--- src/rtl/bin_to_bcd_digits.sv ---
`default_nettype none
// ============================================================================
// Module   : bin_to_bcd_digits
// Purpose  : Sequential double-dabble binary-to-BCD converter (one bit per
//            clock) that produces four saturating display digits.
// Revision : 1.0 - initial release
// ============================================================================
module bin_to_bcd_digits #(
    parameter int WIDTH   = 14,
    parameter int MAX_VAL = 9999
) (
    input  logic             clk,
    input  logic             rst,
    input  logic             start,
    input  logic             blank,
    input  logic [WIDTH-1:0] bin_in,
    output logic             busy,
    output logic             done,
    output logic             overflow,
    output logic [3:0]       digit3,
    output logic [3:0]       digit2,
    output logic [3:0]       digit1,
    output logic [3:0]       digit0,
    output logic             display_on
);

    localparam int                 c_SR_W     = WIDTH + 16;
    localparam int                 c_CNT_W    = $clog2(WIDTH + 1);
    localparam logic [c_CNT_W-1:0] c_CNT_LOAD = c_CNT_W'(WIDTH);
    localparam logic [c_CNT_W-1:0] c_CNT_ONE  = c_CNT_W'(1);
    localparam logic [31:0]        c_MAX      = 32'(MAX_VAL);

    typedef enum logic [0:0] {
        ST_IDLE  = 1'b0,
        ST_SHIFT = 1'b1
    } state_t;

    state_t              r_state;
    logic [c_SR_W-1:0]   r_shift;
    logic [c_CNT_W-1:0]  r_count;
    logic                r_ovf_pending;
    logic                r_seen;

    logic [c_SR_W-1:0]   w_adj;
    logic [c_SR_W-1:0]   w_next;
    logic                w_finish;
    logic                w_ovf_in;

    // Low bits still holding unconverted binary pass through untouched.
    assign w_adj[WIDTH-1:0] = r_shift[WIDTH-1:0];

    for (genvar i = 0; i < 4; i++) begin : g_add3
        logic [3:0] w_nib;
        assign w_nib = r_shift[WIDTH+4*i +: 4];
        assign w_adj[WIDTH+4*i +: 4] = (w_nib >= 4'd5) ? (w_nib + 4'd3) : w_nib;
    end

    assign w_next   = {w_adj[c_SR_W-2:0], 1'b0};
    assign w_finish = (r_state == ST_SHIFT) && (r_count == c_CNT_ONE);
    assign w_ovf_in = {{(32-WIDTH){1'b0}}, bin_in} > c_MAX;

    always_ff @(posedge clk or posedge rst) begin
        if (rst) begin
            r_state       <= ST_IDLE;
            r_shift       <= '0;
            r_count       <= '0;
            r_ovf_pending <= 1'b0;
            r_seen        <= 1'b0;
            busy          <= 1'b0;
            done          <= 1'b0;
            overflow      <= 1'b0;
            digit3        <= 4'd0;
            digit2        <= 4'd0;
            digit1        <= 4'd0;
            digit0        <= 4'd0;
            display_on    <= 1'b0;
        end else begin
            done       <= 1'b0;
            // Display comes on only once real digits exist, and blank wins.
            display_on <= ~blank & (r_seen | w_finish);
            if (w_finish) begin
                r_seen <= 1'b1;
            end
            case (r_state)
                ST_IDLE: begin
                    if (start) begin
                        r_shift       <= {16'd0, bin_in};
                        r_ovf_pending <= w_ovf_in;
                        r_count       <= c_CNT_LOAD;
                        busy          <= 1'b1;
                        r_state       <= ST_SHIFT;
                    end
                end
                ST_SHIFT: begin
                    r_shift <= w_next;
                    r_count <= r_count - c_CNT_ONE;
                    if (r_count == c_CNT_ONE) begin
                        if (r_ovf_pending) begin
                            {digit3, digit2, digit1, digit0} <= 16'h9999;
                        end else begin
                            {digit3, digit2, digit1, digit0} <= w_next[c_SR_W-1:WIDTH];
                        end
                        overflow <= r_ovf_pending;
                        done     <= 1'b1;
                        busy     <= 1'b0;
                        r_state  <= ST_IDLE;
                    end
                end
                default: r_state <= ST_IDLE;
            endcase
        end
    end

endmodule
`default_nettype wire

--- config.mk ---
export PLATFORM = ihp-sg13g2
export DESIGN_NAME = bin_to_bcd_digits
export DESIGN_NICKNAME = d
export VERILOG_FILES = /design/src/rtl/bin_to_bcd_digits.sv
export SDC_FILE = /design/constraint.sdc
export NUM_CORES = 1
export LEC_CHECK = 0
export BUFFER_PORTS_ARGS = -buffer_cell sg13g2_buf_1
export CORE_MARGIN = 20
export CORE_UTILIZATION = 40
export DETAILED_ROUTE_END_ITERATION = 10
export MAX_ROUTING_LAYER = Metal4
export PLACE_DENSITY = 0.66
export SYNTH_ARGS = -nofsm -noshare
export SYNTH_HDL_FRONTEND = slang
export SYNTH_SLANG_ARGS = --single-unit
--- constraint.sdc ---
create_clock -name clk -period 2.9 [get_ports clk]
set_input_delay 0.29 -clock clk [delete_from_list [all_inputs] [get_ports clk]]
set_output_delay 0.29 -clock clk [all_outputs]
set_load 0.01 [all_outputs]
==> reports/metrics.yaml, run 1 <==
layout:
  layout-drive-gt1-share: 0.0543
  area_delta_synth_final_pct: 14.3
  seq_area_um2: 2790
  nets: 381
  num_antenna_cells: 0
  fill_cells: 703
  postLayoutCoreUtil: 0.483
  layout.cells.most_common_list: "buf_1, dfrbpq_1, o21ai_1, nand2_1, a21oi_1"
  final_common_cell: "buf_1"
  multi_input_area_um2: 1860
global_routing:
  grt-busiest-layer: "Metal2"
  grt_pass1_vias: 2215
  track_usage: 0.0721
  grt_pass1_wl_um: 13400
  use_metal3: 0.0858
  use_metal4: 0
  antenna_found_initial: 0
  gr-total-overflow: 0
  globalRoutemetal2Util: 0.126
  grt_max_degree: 17
yosys:
  ys_seq_area_frac: 0.563
  netlist_area_um2: 4960
  yosys_warnings: 1
  synthCells: 295
  syn_area_per_cell_um2: 16.8
  yosys.cell_types.count: 25
  synthesis.nets: 313
  yosys_register_bits: 57
clock_tree:
  numCtsBuffers: 17
  clkTransAtPathRegs_ps: 30
  cts-root-buf: "buf_4"
  cts_sinks: 57
  clkLatencyLatePin_ps: 330
  cts_setup_buffers: 0
  cts_htree_levels: 4
  hold_buffers: 0
  ctsResizeCount: 0
  clock_path_buffers: 2
  cts_tree: "built"
sta:
  relSlewSlack: 0.899
  slew_violations: 0
  worst_pin_slew_ps: 254
  final.setup.tns_ps: 0
  setup_viol: 0
  finalCriticalPeriod_ps: 1260
  period_share: 0.435
  drv_fanout: 1
  finalClockSkew_ps: 2.50
  grt_setup_unrepaired: "no"
  hold_viol: 0
  fmax_ghz: 0.793
detailed_routing:
  wl_per_cell_um: 22.4
  drc: 0
  vias: 2168
  first_iter_violations: 124
  drtPass1Iterations: 4
  via_per_inst: 5.89
  routed_wl_um: 8230
  antenna_left: 0
pwr:
  p_sw_frac: 0.258
  p_leak_uw: 0.405
  pwr-share-comb: 0.221
  p_switching_uw: 771
  pwr_density_cell_nw_per_um2: 528
  pwr-share-clk: 0.219
  seqPwrFrac: 0.560
  peakVddDrop_mv: 3.78
  p_int_uw: 2220
flow_run:
  drv_cap: 0
critical_path:
  path_class: "reg2reg"
  rr_worst_depth: 6
  critPathArrivalTime_ps: 1470
  start_kind: "register"
  slowest_stage: "or4_1"
  cpMostUsedCell: "buf_1"
  reg2reg_to: "digit1[3]"
  cp-end-kind: "register"
  rr_startpoint: "r_count[0]"
  ff2ff_setup_slack_ps: 1640
  cp_max_fo: 8
  required_ps: 3110
  critPathMaxStageDelay_ps: 280
  crit_chain: "nand2_2, or4_1, buf_1, buf_1, nor4_1, a21oi_1"
min_path:
  min_from: "blank"
  hold_path_end: "display_on"
  hold_path_depth: 2
  hold_class: "in2reg"
die:
  die_h_um: 151
  dieWidth_um: 151
  die_area_um2: 22900
  floorplan.initialDensity: 0.423
  core-area_um2: 11700
  n_tap_cell: 0
  io_pins: 38
  num_rows: 28
placed_design:
  dp_hpwl_um: 6210
  port_buffers: 37
  place_congestion: 0.629
run_status:
  violations: "fanout limit"
  status: "finished, violations left"
worst max path at each step:
| stage | startpoint | end | cells after the start |
|---|---|---|---|
| after floorplan | rst | busy | 1 |
| after global placement | rst | r_shift[23] | 5 |
| after detailed placement | rst | r_shift[18] | 5 |
| after CTS | r_count[0] | digit0[3] | 6 |
| after global routing | r_count[0] | digit0[3] | 6 |
| final | r_count[0] | digit1[3] | 6 |
critical path, delay by kind of cell (launching register included):
family,cells,cell delay [ps]
buffers and inverters,2,310
and+or+nand+nor,3,520
AOI/OAI and AO/OA,1,60
DFF,1,240
registers in the layout, summed over array words and instances, names as in the netlist, 4 cells and up:
signal and cells:
r_shift 30, digit3 4, r_count 4, digit1 4, digit2 4, digit0 4
routing by layer:
layer,share of wire,routed length (um),vias up
Metal5,0,0,-
Metal2,0.52,4310,966
Metal1,-,-,1182
Metal4,0.012,99,0
Metal3,0.46,3820,20
area by class of cell:
cell class,count,area share
clock buffer,17,0.0691
clock inverter,7,0.00672
inverter,18,0.0195
multi-input combinational,204,0.329
sequential,57,0.493
timing repair buffer,65,0.0832
cell usage after synthesis:
| library cell | instances | area [um^2] |
|---|---|---|
| dfrbpq_1 | 57 | 2790 |
| o21ai_1 | 41 | 372 |
| nand2_1 | 37 | 269 |
| a21oi_1 | 36 | 327 |
| nor2_1 | 18 | 131 |
| inv_1 | 17 | 92.5 |
| nand3_1 | 17 | 154 |
| and2_1 | 16 | 145 |
| nor3_1 | 10 | 90.7 |
| buf_1 | 7 | 50.8 |
| mux2_1 | 6 | 109 |
| buf_2 | 5 | 45.4 |
| nand2b_1 | 5 | 45.4 |
| xnor2_1 | 5 | 72.6 |
| nor4_1 | 4 | 43.5 |
| a22oi_1 | 3 | 32.5 |
| buf_4 | 2 | 29.0 |
| nor2b_1 | 2 | 18.1 |
| buf_16 | 1 | 45.4 |
| buf_8 | 1 | 23.6 |
| inv_8 | 1 | 18.1 |
| nand2_2 | 1 | 10.9 |
| nand2b_2 | 1 | 14.5 |
| or4_1 | 1 | 14.5 |
| xor2_1 | 1 | 14.5 |
per-stage QoR:
| stage | setup slack (ps) | total power (uW) | cell area, um^2 | cells | hold WS (ps) |
|---|---|---|---|---|---|
| floorplan | 1400 | 2150 | 4960 | 295 | 263 |
| global placement | 1640 | 2330 | 5240 | 344 | 273 |
| detailed placement | 1610 | 2360 | 5240 | 344 | 277 |
| CTS | 1630 | 3020 | 5670 | 368 | 56.0 |
| global route | 1540 | 3160 | 5670 | 368 | 46.5 |
| finish | 1640 | 2990 | 5670 | 368 | 69.0 |
cell families after synthesis:
group | count (synthesis) | synth area share
and+or+nand+nor | 112 | 0.189
DFF | 57 | 0.563
muxes | 6 | 0.0219
buffers and inverters | 34 | 0.0614
xor gates and xnor gates | 6 | 0.0176
AOI/OAI and AO/OA | 80 | 0.147
power by group through the flow:
stage                     logic [uW]  registers (uW)  clock network [uW]
final                            661            1680                 654
after global placement           653            1680                   0
after CTS                        672            1680                 667
after detailed placement         670            1690                   0
after floorplan                  473            1670                   0
after global routing             753            1710                 700
Power figures use the tool's default switching activity.
==> run 2: changes to the inputs <==
- PLACE_DENSITY: 0.66 -> 0.68
- clock period: 2.9 -> 1.02 ns (I/O delays scaled with it)
==> run 2 against run 1 <==
Net effect: die area stayed put; the run still ends with fanout limit unresolved; register-to-register slack worse by 1600 ps; critical path depth down 1.
==> reports/metrics.yaml, run 2 (synthesis results as in run 1) <==
global_routing:
  grt_max_degree: 17
  gr-total-overflow: 0
  grt_pass1_vias: 2316
  antenna_found_initial: 0
  track_usage: 0.0764
  grt_pass1_wl_um: 14200
detailed_routing:
  antenna_left: 0
  first_iter_violations: 136
  via_per_inst: 5.90
  drt-metal2-wl_um: 4540
  drc: 0
  vias: 2284
  wl_metal3_um: 4010
  wl_per_cell_um: 22.6
  routed_wl_um: 8740
  drtPass1Iterations: 4
  wl_metal4_um: 179
critical_path:
  rr_startpoint: "r_count[0]"
  cp.depth: 5
  cp_max_fo: 6
  critPathArrivalTime_ps: 1180
  cp_top_family: "simple AND/OR/NAND/NOR gates"
  cp-end-kind: "register"
  crit_chain: "nand2_2, or4_2, buf_1, nor4_1, a21oi_1"
  required_ps: 1230
  path_class: "reg2reg"
  slowest_stage: "or4_2"
  start_kind: "register"
  path_buf_inv: 1
  cp-startpoint: "r_count[0]"
  rr_worst_depth: 5
  critPathMaxStageDelay_ps: 300
sta:
  hold_viol: 0
  drv_fanout: 1
  setup_viol: 0
  finalCriticalPeriod_ps: 968
  final.setup.tns_ps: 0
  period_share: 0.949
  grt_setup_unrepaired: "no"
  relSlewSlack: 0.901
  slew_violations: 0
  hold_ws_ps: 13.5
  fmax_ghz: 1.03
  worst_pin_slew_ps: 247
  finalClockSkew_ps: 3.50
die:
  num_rows: 28
  io_pins: 38
  n_tap_cell: 0
  floorplan.initialDensity: 0.423
  dieWidth_um: 151
  die_area_um2: 22900
  core-area_um2: 11700
  die_h_um: 151
min_path:
  min_from: "bin_in[2]"
  hold_class: "in2reg"
  hold_path_depth: 4
clock_tree:
  clkLatencyLatePin_ps: 330
  numCtsBuffers: 17
  cts_setup_buffers: 0
  cts_sinks: 57
  cts-root-buf: "buf_4"
  clkTransAtPathRegs_ps: 30
  cts_htree_levels: 4
  clock_path_buffers: 2
  cts_tree: "built"
layout:
  postLayoutCoreUtil: 0.504
  regMostFlops: "r_shift"
  area_delta_synth_final_pct: 19.2
  largest_reg_flops: 30
  num_antenna_cells: 0
  final_common_cell: "buf_1"
  layout.cells.most_common_list: "buf_1, dfrbpq_1, o21ai_1, nand2_1, a21oi_1"
  nets: 400
  layout-drive-gt1-share: 0.0853
  final_area_um2: 5910
placed_design:
  port_buffers: 37
  placed_cell_area_um2: 5430
  dp_hpwl_um: 6730
  place_congestion: 0.655
run_status:
  violations: "fanout limit"
  status: "finished, violations left"
pwr:
  pwr_density_cell_nw_per_um2: 1460
  p_leak_uw: 0.397
  peakVddDrop_mv: 10.3
flow_run:
  drv_cap: 0
## run 2: changes by cell type in the layout (fill, tap and decap cells not counted), moves of 2 or more
cell,change
buf_2,+6
buf_1,+5
buf_8,+3
dlygate4sd3_1,+3
buf_4,+2
## run 2: worst paths after layout
| check | slack (ps) | end |
|---|---|---|
| max reg2reg | 50 | digit1[3] |
| min | 10 | r_shift[2] |
| min in group asynchronous | 50 | r_shift[2] |
| max in group asynchronous | 650 | r_shift[29] |
| min reg2reg | 280 | digit3[1] |
| max | 50 | digit1[3] |
## run 2: worst register-to-register path, stage delays in order (launching register included)
cell,delay [ps]
dfrbpq_1,190
nand2_2,50
or4_2,300
buf_1,110
nor4_1,150
a21oi_1,60
## run 2: metal layers
| metal | vias up | GRT usage | share of wire |
|---|---|---|---|
| Metal5 | - | - | 0 |
| Metal4 | 0 | 0 | 0.020 |
| Metal3 | 29 | 0.0882 | 0.46 |
| Metal2 | 1026 | 0.137 | 0.52 |
| Metal1 | 1229 | - | - |
## run 2: cell type report
| type | instances | area [um^2] |
|---|---|---|
| inverters | 18 | 112 |
| fillers | 680 | 5820 |
| clock inverters | 7 | 38.1 |
| clock buffers | 17 | 392 |
| multi-input cells | 204 | 1870 |
| flip-flops and latches | 57 | 2790 |
| repair buffers | 84 | 711 |
## run 2: repair_timing
action                                  in CTS  in global routing
endpoints found under the hold margin        3                  0
hold buffers                                 3                  0
endpoints found under the setup margin       0                 12
resized for setup                            0                  3
## run 2: where the power goes
group          switching [uW]  total (uW)  internal (uW)
combinational            1160        2070            907
clock                     656        1860           1200
sequential                418        4730           4310
## run 2: stage by stage
stage | std cells | setup slack, ps | total power [uW]
5_1_grt | 387 | 4.90 | 9150
2_1_floorplan | 295 | 113 | 6100
4_1_cts | 387 | 33.2 | 8720
3_3_place_gp | 360 | 56.8 | 6740
6_report | 387 | 51.9 | 8650
3_5_place_dp | 360 | 48.3 | 6830
==> run 3: changes to the inputs <==
- GPL_TIMING_DRIVEN: not set -> 0
==> run 3 against run 2 <==
Net effect: the flow still finishes with violations (fanout limit); sequential cell count unchanged; utilization increased by 1.5 points; count of clock-buffer cells in the layout unchanged; power increased by 2.7%; critical path depth increased by 3; sequential share of layout area decreased by 1.3 points; critical path type unchanged; largest power group unchanged.
==> reports/metrics.yaml, run 3 (synthesis results as in run 1) <==
layout:
  nets: 402
  final_common_cell: "buf_1"
  area_delta_synth_final_pct: 22.7
  layout-drive-gt1-share: 0.121
  layout.cells.most_common_list: "buf_1, dfrbpq_1, o21ai_1, nand2_1, a21oi_1"
  num_antenna_cells: 0
  regMostFlops: "r_shift"
  final_cell_count_no_fill: 389
  largest_reg_flops: 30
  postLayoutCoreUtil: 0.519
sta:
  fmax_ghz: 0.994
  hold_viol: 0
  worst_pin_slew_ps: 261
  period_share: 0.987
  setup_viol: 0
  grt_setup_unrepaired: "yes"
  slew_violations: 0
  finalCriticalPeriod_ps: 1010
  relSlewSlack: 0.896
  drv_fanout: 1
  finalClockSkew_ps: 3.58
critical_path:
  cp-startpoint: "r_state"
  cp-end-kind: "register"
  path_class: "reg2reg"
  ff2ff_setup_slack_ps: 10
  endpoint: "digit0[2]"
  reg2reg_to: "digit0[2]"
  critPathArrivalTime_ps: 1220
  start_kind: "register"
  rr_startpoint: "r_state"
  required_ps: 1230
  cp_max_fo: 8
  rr_worst_depth: 8
min_path:
  hold_class: "in2reg"
die:
  dieWidth_um: 151
  die_area_um2: 22900
  io_pins: 38
  core-area_um2: 11700
  floorplan.initialDensity: 0.423
  n_tap_cell: 0
  die_h_um: 151
  num_rows: 28
global_routing:
  grt_pass1_vias: 2469
  track_usage: 0.0819
  grt_max_degree: 17
  antenna_found_initial: 0
  gr-total-overflow: 0
  grt_pass1_wl_um: 15300
detailed_routing:
  routed_wl_um: 9800
  first_iter_violations: 137
  via_per_inst: 6.05
  drc: 0
  vias: 2353
  antenna_left: 0
  drtPass1Iterations: 4
  wl_per_cell_um: 25.2
clock_tree:
  clkLatencyLatePin_ps: 330
  cts_htree_levels: 4
  clock_path_buffers: 2
  clkTransAtPathRegs_ps: 30
  cts-root-buf: "buf_4"
  cts_sinks: 57
  cts_tree: "built"
  numCtsBuffers: 17
pwr:
  p_leak_uw: 0.392
  peakVddDrop_mv: 14.8
  pwr_density_cell_nw_per_um2: 1460
placed_design:
  place_congestion: 0.665
  port_buffers: 36
  dp.cells: 357
  dp_hpwl_um: 7310
run_status:
  status: "finished, violations left"
  violations: "fanout limit"
flow_run:
  drv_cap: 0
run 3: where the power goes:
group / total (uW) / switching [uW] / internal, uW
Clock: 1870 / 668 / 1200
Sequential: 4780 / 460 / 4320
Combinational: 2240 / 1220 / 1020
Total: 8890 / 2350 / 6540
run 3: through the flow:
step	TNS, ps	power, uW	hold WS (ps)	instance area (um^2)	setup slack (ps)
floorplan	0	6100	155	4960	113
global placement	-2830	6680	215	5220	-60.0
detailed placement	-8270	6860	226	5410	-412
CTS	-692	8910	16.8	6100	-78.8
global route	-319	9330	9.29	6090	-37.5
finish	0	8890	26.5	6090	13.6
run 3: timing repair:
item	4_1_cts	5_1_grt
endpoints found under the setup margin	40	37
gates resized for setup	24	7
hold endpoints to repair	3	0
hold buffers	3	0
setup buffers	6	0
pin swaps	2	1
run 3: worst min path at each step:
| stage | end | slack (ps) | from | depth (start not counted) |
|---|---|---|---|---|
| 6_report | r_shift[5] | 30 | bin_in[5] | 4 |
| 5_1_grt | r_shift[5] | 9 | bin_in[5] | 4 |
| 3_3_place_gp | display_on | 220 | blank | 2 |
| 3_5_place_dp | display_on | 230 | blank | 2 |
| 2_1_floorplan | display_on | 150 | blank | 1 |
| 4_1_cts | r_shift[5] | 20 | bin_in[5] | 4 |
run 3: area by class of cell:
type | count | area [um^2]
Buffer | 16 | 203
Clock buffer | 17 | 392
Clock inverter | 7 | 38.1
Fill cell | 658 | 5650
Inverter | 18 | 112
Multi-Input combinational cell | 204 | 1910
Sequential cell | 57 | 2790
Timing Repair Buffer | 70 | 635
run 3: worst max-delay path, cell delays in order (launching register included):
cell	delay, ps
dfrbpq_1	190
buf_8	80
nand2_2	30
or4_1	180
buf_8	100
inv_8	30
buf_16	60
buf_16	70
mux2_1	150
run 3: metal layers:
metal | wire, um | GRT usage | up-vias
Metal5 | 0 | - | -
Metal4 | 275 | 0 | 0
Metal3 | 4540 | 0.0981 | 46
Metal2 | 4980 | 0.143 | 1079
Metal1 | - | - | 1228
